`config.mk`:
```
export PLATFORM = ihp-sg13g2
export DESIGN_NAME = pll_lock_supervisor
export DESIGN_NICKNAME = d
export VERILOG_FILES = /design/src/rtl/pll_lock_supervisor_pkg.sv /design/src/rtl/pll_lock_supervisor_sync_bit.sv /design/src/rtl/pll_lock_supervisor.sv
export SDC_FILE = /design/constraint.sdc
export NUM_CORES = 1
export LEC_CHECK = 0
export ABC_CLOCK_PERIOD_IN_PS = 1700
export BUFFER_PORTS_ARGS = -buffer_cell sg13g2_buf_2
export CORE_AREA = 35 35 106 109
export DETAILED_ROUTE_END_ITERATION = 6
export DIE_AREA = 0 0 141 144
export GPL_TIMING_DRIVEN = 0
export PLACE_DENSITY = 0.77
export SLEW_MARGIN = 20
export SYNTH_ARGS = -nofsm -noshare
export SYNTH_HDL_FRONTEND = slang
export SYNTH_SLANG_ARGS = --single-unit
```
`constraint.sdc`:
```
create_clock -name inclk0 -period 1.7 [get_ports inclk0]
set_clock_uncertainty 0.15 [all_clocks]
set_input_delay 0.255 -clock inclk0 [delete_from_list [all_inputs] [get_ports inclk0]]
set_output_delay 0.255 -clock inclk0 [all_outputs]
set_load 0.02 [all_outputs]
```
`src/rtl/pll_lock_supervisor_pkg.sv`:
```
// Shared definitions for the PLL lock supervisor: FSM state encodings,
// the retry counter width and a small helper used to size the shared counter.
package pll_lock_supervisor_pkg;

  localparam int RETRY_W = 4;

  typedef enum logic [2:0] {
    ST_RESET_PLL = 3'd0,
    ST_WAIT_LOCK = 3'd1,
    ST_QUALIFY   = 3'd2,
    ST_RUN       = 3'd3,
    ST_FAIL      = 3'd4
  } state_t;

  // Largest of three values; used to size the counter shared by all timed states.
  function automatic int max3(input int a, input int b, input int c);
    int m;
    m = a;
    if (b > m) m = b;
    if (c > m) m = c;
    return m;
  endfunction

endpackage

```
`src/rtl/pll_lock_supervisor_sync_bit.sv`:
```
// Single-bit multi-flop synchronizer with a synchronous clear.
// Used to bring the asynchronous PLL lock flag into the reference clock domain.
module sync_bit #(
  parameter int STAGES = 2
) (
  input  logic clk,
  input  logic clr,
  input  logic d,
  output logic q
);

  logic [STAGES-1:0] chain;

  // Shift the input through the chain; clear forces a known "not locked" view.
  always_ff @(posedge clk) begin
    if (clr) chain <= '0;
    else     chain <= {chain[STAGES-2:0], d};
  end

  assign q = chain[STAGES-1];

endmodule

```
`src/rtl/pll_lock_supervisor.sv`:
```
// PLL lock supervisor: holds the PLL in reset, waits for a synchronized lock,
// qualifies it for a stable window, then releases the audio-domain reset.
// Lock timeouts retry the PLL up to MAX_RETRIES times before latching FAIL;
// losing lock in RUN re-sequences from RESET_PLL and sets a sticky flag.
//
// Control interface: rearm is a single-cycle request pulse with no
// acknowledge; it is only acted on in FAIL and ignored in every other state.
// The current FSM state is available on the internal signal "state".
module pll_lock_supervisor
  import pll_lock_supervisor_pkg::*;
#(
  parameter int PLL_RESET_CYCLES    = 16,
  parameter int LOCK_TIMEOUT_CYCLES = 4096,
  parameter int LOCK_STABLE_CYCLES  = 256,
  parameter int MAX_RETRIES         = 7,
  parameter int SYNC_STAGES         = 2
) (
  input  logic               inclk0,
  input  logic               areset,
  input  logic               pll_locked,
  input  logic               rearm,
  output logic               pll_areset,
  output logic               sys_reset,
  output logic               ready,
  output logic               lock_fail,
  output logic               lock_lost,
  output logic [RETRY_W-1:0] retry_count
);

  // One counter serves every timed state, so it is sized for the longest dwell.
  localparam int CNT_MAX = max3(PLL_RESET_CYCLES - 1, LOCK_TIMEOUT_CYCLES - 1,
                                LOCK_STABLE_CYCLES - 1);
  localparam int CNT_W   = (CNT_MAX < 1) ? 1 : $clog2(CNT_MAX + 1);

  localparam logic [CNT_W-1:0]   RST_LAST  = CNT_W'(PLL_RESET_CYCLES - 1);
  localparam logic [CNT_W-1:0]   TO_LAST   = CNT_W'(LOCK_TIMEOUT_CYCLES - 1);
  localparam logic [CNT_W-1:0]   STB_LAST  = CNT_W'(LOCK_STABLE_CYCLES - 1);
  localparam logic [RETRY_W-1:0] RETRY_MAX = RETRY_W'(MAX_RETRIES);

  state_t           state;
  state_t           state_n;
  logic [CNT_W-1:0] cnt;
  logic [CNT_W-1:0] cnt_n;
  logic             retry_inc;
  logic             retry_clr;
  logic             lost_set;
  logic             locked_s;

  // The FSM only ever looks at the synchronized lock flag.
  sync_bit #(
    .STAGES (SYNC_STAGES)
  ) u_lock_sync (
    .clk (inclk0),
    .clr (areset),
    .d   (pll_locked),
    .q   (locked_s)
  );

  // Next-state, counter and side-effect decode for the supervisor FSM.
  always_comb begin
    state_n   = state;
    retry_inc = 1'b0;
    retry_clr = 1'b0;
    lost_set  = 1'b0;
    case (state)
      ST_RESET_PLL: begin
        if (cnt == RST_LAST) state_n = ST_WAIT_LOCK;
      end
      ST_WAIT_LOCK: begin
        if (locked_s) begin
          state_n = ST_QUALIFY;
        end else if (cnt == TO_LAST) begin
          if (retry_count == RETRY_MAX) begin
            state_n = ST_FAIL;
          end else begin
            state_n   = ST_RESET_PLL;
            retry_inc = 1'b1;
          end
        end
      end
      ST_QUALIFY: begin
        // A dropout restarts the lock wait with a fresh timeout but costs no retry.
        if (!locked_s)            state_n = ST_WAIT_LOCK;
        else if (cnt == STB_LAST) state_n = ST_RUN;
      end
      ST_RUN: begin
        if (!locked_s) begin
          state_n  = ST_RESET_PLL;
          lost_set = 1'b1;
        end
      end
      ST_FAIL: begin
        if (rearm) begin
          state_n   = ST_RESET_PLL;
          retry_clr = 1'b1;
        end
      end
      default: state_n = ST_RESET_PLL;
    endcase

    if (state_n == ST_RUN && state != ST_RUN) retry_clr = 1'b1;

    // Counter restarts on every state change; it idles in the untimed states.
    if (state_n != state)                       cnt_n = '0;
    else if (state == ST_RUN || state == ST_FAIL) cnt_n = cnt;
    else                                        cnt_n = cnt + 1'b1;
  end

  // State, counters and outputs; outputs decode the next state so they move with it.
  always_ff @(posedge inclk0) begin
    if (areset) begin
      state       <= ST_RESET_PLL;
      cnt         <= '0;
      retry_count <= '0;
      lock_lost   <= 1'b0;
      pll_areset  <= 1'b1;
      sys_reset   <= 1'b1;
      ready       <= 1'b0;
      lock_fail   <= 1'b0;
    end else begin
      state <= state_n;
      cnt   <= cnt_n;
      if (retry_clr)      retry_count <= '0;
      else if (retry_inc) retry_count <= retry_count + 1'b1;
      if (lost_set) lock_lost <= 1'b1;
      pll_areset <= (state_n == ST_RESET_PLL) || (state_n == ST_FAIL);
      sys_reset  <= (state_n != ST_RUN);
      ready      <= (state_n == ST_RUN);
      lock_fail  <= (state_n == ST_FAIL);
    end
  end

endmodule
```
* Word level (Yosys, flattened, before mapping)
Cells that the tools add are included.
** Storage, ports and cells
- Input port bits :: 4
- Logic and storage cells :: 49
- Bits in writable memories :: 0
- Latch bits :: 0
- Memories :: 0
- Flip-flop bits (word level) :: 26
- Output and inout port bits :: 9
- Bits in read-only memories :: 0
** Operators by class
- Bitwise logic cells :: 0
- Reductions and logical operators :: 7
- Shift-type cells :: 0
- Muxes and demuxes :: 18
- Div/mod/pow operators :: 0
- Multiply operators :: 0
- Magnitude comparators :: 0
- Add/sub/neg operators :: 2
- Equal/unequal tests :: 13
** Operator list (number)
- $mux 3 :: 8
- $pmux 3 s5 :: 1
- $add 12x1->12 const B :: 1
- $eq 12x12->1 const B :: 1
- $eq 12x4->1 const B :: 1
- $eq 12x8->1 const B :: 1
- $eq 3x2->1 const B :: 3
- $mux 1 :: 9
- $eq 3x3->1 const B :: 2
- $logic_not 3->1 :: 2
- $ne 3x2->1 const B :: 2
- $add 4x1->4 const B :: 1
- $eq 4x3->1 const B :: 1
- $reduce_or 2->1 :: 2
- $eq 3x1->1 const B :: 1
- $ne 3x3->1 :: 1
- $logic_or 1x1->1 :: 2
- $logic_and 1x1->1 :: 1

* Longest topological paths before layout
Gate-level depths: netlist (run 1).
- Word-level depth :: 9
- Depth in mapped cells :: 7
- Gate-level depth less buffers :: 5

* Modules after synthesis
A second synthesis (run 1) with hierarchy kept.
** Unflattened totals
- Cells, all modules :: 131
- Area, all modules :: 2266.1 um^2
** Modules (own cells, without submodules)
- pll_lock_supervisor :: area each 2142.8 um^2, instances 1, seq. area each 1126.7 um^2, cells an instance 126
- sync_bit :: area each 123.4 um^2, instances 1, seq. area each 98.0 um^2, cells an instance 5

* Worst setup path after synthesis (run 1)
OpenSTA, ideal clock, no wires.
- Kind :: reg-to-reg
- From :: register lock_fail (netlist name)
- To :: register retry_count[0]
- Data required time :: 1.424 ns
- Data arrival time :: 1.001 ns
- Setup slack :: 0.422 ns
- Stages on the path, launching flop included :: 7
- Library setup time :: 0.126 ns
- Path buffers :: 1
- Period minus slack after synthesis :: 1.278 ns
- Cells stage by stage :: dfrbpq_1 buf_8 nor2b_1 and3_1 a221oi_1 o21ai_1 nor3_2
** RTL lines
- to (signal assigned) :: RTL line pll_lock_supervisor.sv:124 : else if (retry_inc) retry_count <= retry_count + 1'b1;
- to (decl) :: RTL line pll_lock_supervisor.sv:27 : output logic [RETRY_W-1:0] retry_count

==> out/metrics.yaml, run 1 <==
outcome: "complete, no violations"
synth_area_per_cell_um2: 17.6
arrival_ns: 1.50
die_h_um: 144
cts_tree: "built"
postRouteAntennaNets: 0
leakage_nw: 136
path_common_cell: "buf_8"
min_path_type: "in2reg"
drc: 0
taps: 0
rows: 18
fmax_ghz: 0.632
worstSetupStartpointType: "flop"
cts.path.max_buffers: 2
die-area_mm2: 0.0203
track_usage_pct: 2.66
grt_pass1_wl_mm: 6.39
slew_headroom_pct: 87.2
drt_iter0_drc: 48
post_route_cells_drive_above_1_share_pct: 15.8
dp_hpwl_mm: 3.07
cp-endpoint: "cnt[9]$_SDFFE_PP0N_"
seq_power_share_pct: 74.9
wl_metal2_mm: 2.21
setup_tns_ns: 0
max_stage_delay_ns: 0.31
combPwrFrac_pct: 2.7
path_depth: 8
cts-root-buf: "buf_4"
drv_fanout: 0
setup_viol: 0
synth.most_common_cell: "dfrbpq_1"
antenna_found_initial: 0
synth_ff_type: "dfrbpq_1"
path_class: "reg2reg"
numPortBuffers: 12
powerDensity_mw_per_mm2: 381
ir_drop_mv: 2.41
finalHoldViolations: 0
clk_latency_ns: 0.19
critPathBufInv: 4
synth_commonest_cells: "25 x dfrbpq_1, 21 x nor2_1, 12 x xor2_1, 10 x nand2_1, 7 x nand2b_1"
cp-startpoint: "lock_fail$_SDFF_PP0_"
yosys_warnings: 1
setup_ws_ns: 0.118
wl_metal3_mm: 1.59
r2r_start: "lock_fail$_SDFF_PP0_"
seq_area_frac_synth_pct: 51.4
crit_path_cell_trace: "buf_8 -> buf_1 -> nand2b_1 -> a221oi_1 -> nand2_2 -> buf_8 -> buf_2 -> nor2_1"
cts_buffers: 5
dp_slack_ns: -0.0998
grt_pass1_vias: 1075
slew_viol_final: 0
topRoutingLayerUsed: "Metal4"
num_vias: 1050
r2r-end: "cnt[9]$_SDFFE_PP0N_"
synth_area_leaders: "dfrbpq_1 51%, xor2_1 7.3%, nor2_1 6.4%, a221oi_1 3.0%, nand2_1 3.0%"
fin_nets: 187
cts_num_sinks: 25
avgRoutedWirePerCell_um: 21.3
synthCells: 135
path_clk_slew_ns: 0.05
die_w_um: 141
critPathCaptureType: "flop"
whs_ns: 0.0586
crit_required_ns: 1.62
cp_max_fo: 8
period_share_pct: 93.1
core_mm2: 0.00480
p_sw_mw: 0.149
place.gp.congestion: 0.472
wl_metal4_um: 120
p_sw_share_pct: 13.9
yosys.area.top_type: "dfrbpq_1"
ys_types: 27
final_cells: 184
reg2reg_depth: 8
viasPerCell: 5.71
crit_family: "buffers and inverters"
syn_to_final_growth_pct: 17.7
rsz0062_at_grt: "false"
grt.overflow.total: 0
final_core_util_pct: 58.4
drt_wl_total_mm: 3.92
initial_core_util_pct: 49.6
ctsHoldBuffers: 0
tightest_slew_ns: 0.320
ff2ff_setup_slack_ns: 0.12
max_cap_violations: 0
drtPass1Iterations: 4
num_io_pins: 13
htreeDepth: 2
hp-start: "pll_locked"
antenna_cells: 0
clockPowerShare_pct: 22.4
grt_max_degree: 9
yosysTopAreaCellShare_pct: 51.4
syn-cell-area_mm2: 0.00238
post-place-cells: 175
intPower_mw: 0.921
period_minus_slack_ns: 1.58
crit_path_top_delay_cell: "a221oi_1"
ys_seq_elements: 25
-- worst reg2reg max path, stage delays in order, from the launching register on --
cell,delay [ns]
dfrbpq_1,0.20
buf_8,0.08
buf_1,0.13
nand2b_1,0.15
a221oi_1,0.31
nand2_2,0.14
buf_8,0.10
buf_2,0.11
nor2_1,0.09
-- per-stage QoR --
stage	power (mW)	instance area, um2
global route	1.10	2800
global placement	0.836	2670
CTS	1.07	2800
floorplan	0.830	2560
finish	1.07	2800
detailed placement	0.838	2690
-- kinds of logic after synthesis --
group / count (synthesis) / share of synthesized area [%]
other: 1 / 0.305
AND/OR/NAND/NOR: 75 / 29.0
XOR/XNOR: 13 / 7.92
flip-flops: 25 / 51.4
buffers and inverters: 5 / 3.88
AO/OA/AOI/OAI: 16 / 7.46
-- layer usage --
layer	track usage (%)	vias to the layer above
Metal1	-	568
Metal2	6.64	452
Metal3	4.22	30
Metal4	0	0
Metal5	0	-
-- power by group through the flow --
stage | clock [mW] | sequential (mW) | combinational (mW)
after floorplan | 0 | 0.810 | 0.0198
after global placement | 0 | 0.811 | 0.0256
after detailed placement | 0 | 0.811 | 0.0273
after CTS | 0.246 | 0.800 | 0.0277
after global routing | 0.266 | 0.800 | 0.0330
final | 0.240 | 0.801 | 0.0289
-- area by class of cell --
class	count	area [um2]
buffer	5	92.5
clock inverter	3	16.3
clock buffer	5	72.6
sequential	25	1220
multi-input combinational	104	1070
tie	25	181
fill	266	2000
timing repair buffer	17	151
-- worst min path at each step --
| stage | endpoint | slack [ns] | cells after the start |
|---|---|---|---|
| CTS | u_lock_sync.chain[0]$_SDFF_PP0_ | 0.06 | 2 |
| floorplan | u_lock_sync.chain[1]$_SDFF_PP0_ | 0.09 | 1 |
| global route | u_lock_sync.chain[0]$_SDFF_PP0_ | 0.05 | 2 |
| finish | u_lock_sync.chain[0]$_SDFF_PP0_ | 0.06 | 2 |
| global placement | u_lock_sync.chain[1]$_SDFF_PP0_ | 0.10 | 1 |
| detailed placement | u_lock_sync.chain[1]$_SDFF_PP0_ | 0.10 | 1 |
-- registers in the layout, indices dropped and copies added, names as in the netlist --
signal and count:
state 2, sys_reset 1, ready 1, retry_count 4
lock_lost 1, u_lock_sync.chain 2, cnt 12, lock_fail 1
pll_areset 1
-- layout by cell type, fill, tap and decap left out, drive strengths merged, types with 6 or more instances in the layout --
cell,n
a21oi,6
and2,6
buf,27
dfrbpq,25
nand2,10
nand2b,7
nand3,6
nand4,6
nor2,21
tiehi,25
xor2,12
-- timing repair --
| action | CTS | global route |
|---|---|---|
| pin swaps | 1 | 1 |
| hold endpoints to repair | 0 | 0 |
| gates resized for setup | 2 | 4 |
| setup buffers | 1 | 0 |
| endpoints found under the setup margin | 8 | 12 |
(Power assumes the default switching activity.)
==> run 2: changes to the inputs <==
==> constraint.sdc (replaced) <==
create_clock -name inclk0 -period 1.7 [get_ports inclk0]
set_clock_uncertainty 0.15 [all_clocks]
set_input_delay 0.17 -clock inclk0 [delete_from_list [all_inputs] [get_ports inclk0]]
set_output_delay 0.17 -clock inclk0 [all_outputs]
set_load 0.02 [all_outputs]
==> out/metrics.yaml, run 2 (synthesis results as in run 1) <==
outcome: "complete, no violations"
dp_slack_ns: -0.0998  # unchanged
fmax_ghz: 0.631  # -0.19%
tightest_slew_ns: 0.320  # +0.000122 ns
dp_hpwl_mm: 3.07  # unchanged
grt_pass1_vias: 1077  # +0.19%
ir_drop_mv: 2.41  # about the same
critPathCaptureType: "flop"
finalPower_mw: 1.07  # +0.14%
wl_metal4_um: 137  # +14%
topRoutingLayerUsed: "Metal4"
grt_pass1_wl_mm: 6.42  # +0.56%
grt.overflow.total: 0  # unchanged
arrival_ns: 1.50  # about the same
wl_metal3_mm: 1.58  # -0.69%
core_mm2: 0.00480  # unchanged
finalHoldViolations: 0  # unchanged
max_cap_violations: 0  # unchanged
powerDensity_mw_per_mm2: 380  # -0.44%
fin_nets: 188  # +0.53%
min_path_type: "in2reg"
period_minus_slack_ns: 1.59  # +0.00307 ns
grt_max_degree: 9  # unchanged
period_share_pct: 93.3  # +0.18 points
drv_fanout: 0  # unchanged
worstSetupStartpointType: "flop"
cp_max_fo: 8  # unchanged
num_io_pins: 13  # unchanged
drt_iter0_drc: 73  # +52%
post-route-cell-area_mm2: 0.00282  # +0.58%
antenna_found_initial: 0  # unchanged
taps: 0  # unchanged
rows: 18  # unchanged
die_h_um: 144  # unchanged
track_usage_pct: 2.68  # +0.014 points
slew_viol_final: 0  # unchanged
path_class: "reg2reg"
post_route_cells_drive_above_1_share_pct: 15.7  # -0.085 points
crit_path_top_delay_cell: "a221oi_1"
reg_top3: "cnt (12), retry_count (4)"
syn_to_final_growth_pct: 18.4
initial_core_util_pct: 49.6  # unchanged
avgRoutedWirePerCell_um: 21.2  # -0.34%
crit_path_cell_trace: "buf_8 -> buf_1 -> nand2b_1 -> a221oi_1 -> nand2_2 -> buf_8 -> buf_2 -> nor2_1"
largest_register_ffs: 12  # unchanged
numPortBuffers: 12  # unchanged
slew_headroom_pct: 87.2  # about the same
setup_viol: 0  # unchanged
wl_metal2_mm: 2.21  # about the same
antenna_cells: 0  # unchanged
viasPerCell: 5.69  # -0.35%
leakage_nw: 136  # -0.29%
crit_required_ns: 1.62  # about the same
cts-root-buf: "buf_4"
rsz0062_at_grt: "false"
path_clk_slew_ns: 0.05  # about the same
fill_cells: 264  # -0.75%
drc: 0  # unchanged
whs_ns: 0.00392  # -0.0547 ns
clk_latency_ns: 0.19  # about the same
cts_tree: "built"
path_common_cell: "buf_8"
max_stage_delay_ns: 0.31  # about the same
place.gp.congestion: 0.472  # unchanged
cts_buffers: 5  # unchanged
cts.path.max_buffers: 2  # unchanged
setup_ws_ns: 0.115  # -0.00307 ns
postRouteAntennaNets: 0  # unchanged
die_w_um: 141  # unchanged
num_vias: 1052  # +0.19%
cts_num_sinks: 25  # unchanged
regMostFlops: "cnt"
htreeDepth: 2  # unchanged
postPlaceCellArea_mm2: 0.00269  # unchanged
final_cell_mix: "25 x dfrbpq_1, 25 x tiehi, 21 x nor2_1, 15 x buf_2, 12 x xor2_1"
die-area_mm2: 0.0203  # unchanged
drtPass1Iterations: 4  # unchanged
drt_wl_total_mm: 3.93  # +0.20%
-- run 2: cell count changes in the layout (fill, tap and decap cells not counted), sizes merged --
cell / before / now
dlygate4sd3: 0 / 1
-- run 2: final timing paths --
kind                                                         to  cells after the start                             from  slack, ns
worst max-delay path                        cnt[9]$_SDFFE_PP0N_                      8             lock_fail$_SDFF_PP0_       0.11
worst min-delay path            u_lock_sync.chain[0]$_SDFF_PP0_                      2                           areset      0.004
worst max register to register              cnt[9]$_SDFFE_PP0N_                      8             lock_fail$_SDFF_PP0_       0.11
worst min register to register  u_lock_sync.chain[1]$_SDFF_PP0_                      1  u_lock_sync.chain[0]$_SDFF_PP0_       0.12
-- run 2: repair_timing --
item,4_1_cts,5_1_grt
pin swaps,1,1
hold buffers,1,0
endpoints found under the setup margin,8,12
endpoints found under the hold margin,1,0
resized for setup,2,4
setup buffers,1,0
-- run 2: final cells by class --
| cell class | count | area, um2 | share of cell area (%) |
|---|---|---|---|
| Clock inverter | 3 | 16.3 | 0.579 |
| Multi-Input combinational cell | 104 | 1070 | 37.8 |
| Sequential cell | 25 | 1220 | 43.4 |
| Clock buffer | 5 | 72.6 | 2.57 |
| Timing Repair Buffer | 18 | 167 | 5.92 |
| Buffer | 5 | 92.5 | 3.28 |
| Tie cell | 25 | 181 | 6.44 |
-- run 2: layer usage --
layer	GRT usage, %	vias to the layer above
Metal1	-	571
Metal2	6.73	450
Metal3	4.20	31
Metal4	0	0
Metal5	0	-
-- run 2: power breakdown --
part           switching (mW)  internal [mW]  total (mW)
Combinational          0.0175         0.0128      0.0303
Clock                   0.126          0.114       0.240
Sequential            0.00560          0.795       0.801
-- run 2: worst max-delay path: cells and delay by family, from the launching register on --
| family | cells | cell delay (ns) |
|---|---|---|
| flops | 1 | 0.20 |
| simple gates | 3 | 0.38 |
| compound gates | 1 | 0.31 |
| buf+inv | 4 | 0.42 |
-- run 2: stage by stage --
step,utilization [%],setup TNS [ns],std cells
after global routing,58.7,0,185
after detailed placement,56.1,-0.690,175
after CTS,58.6,0,185
after global placement,55.5,0,171
final,58.7,0,185
after floorplan,-,0,159
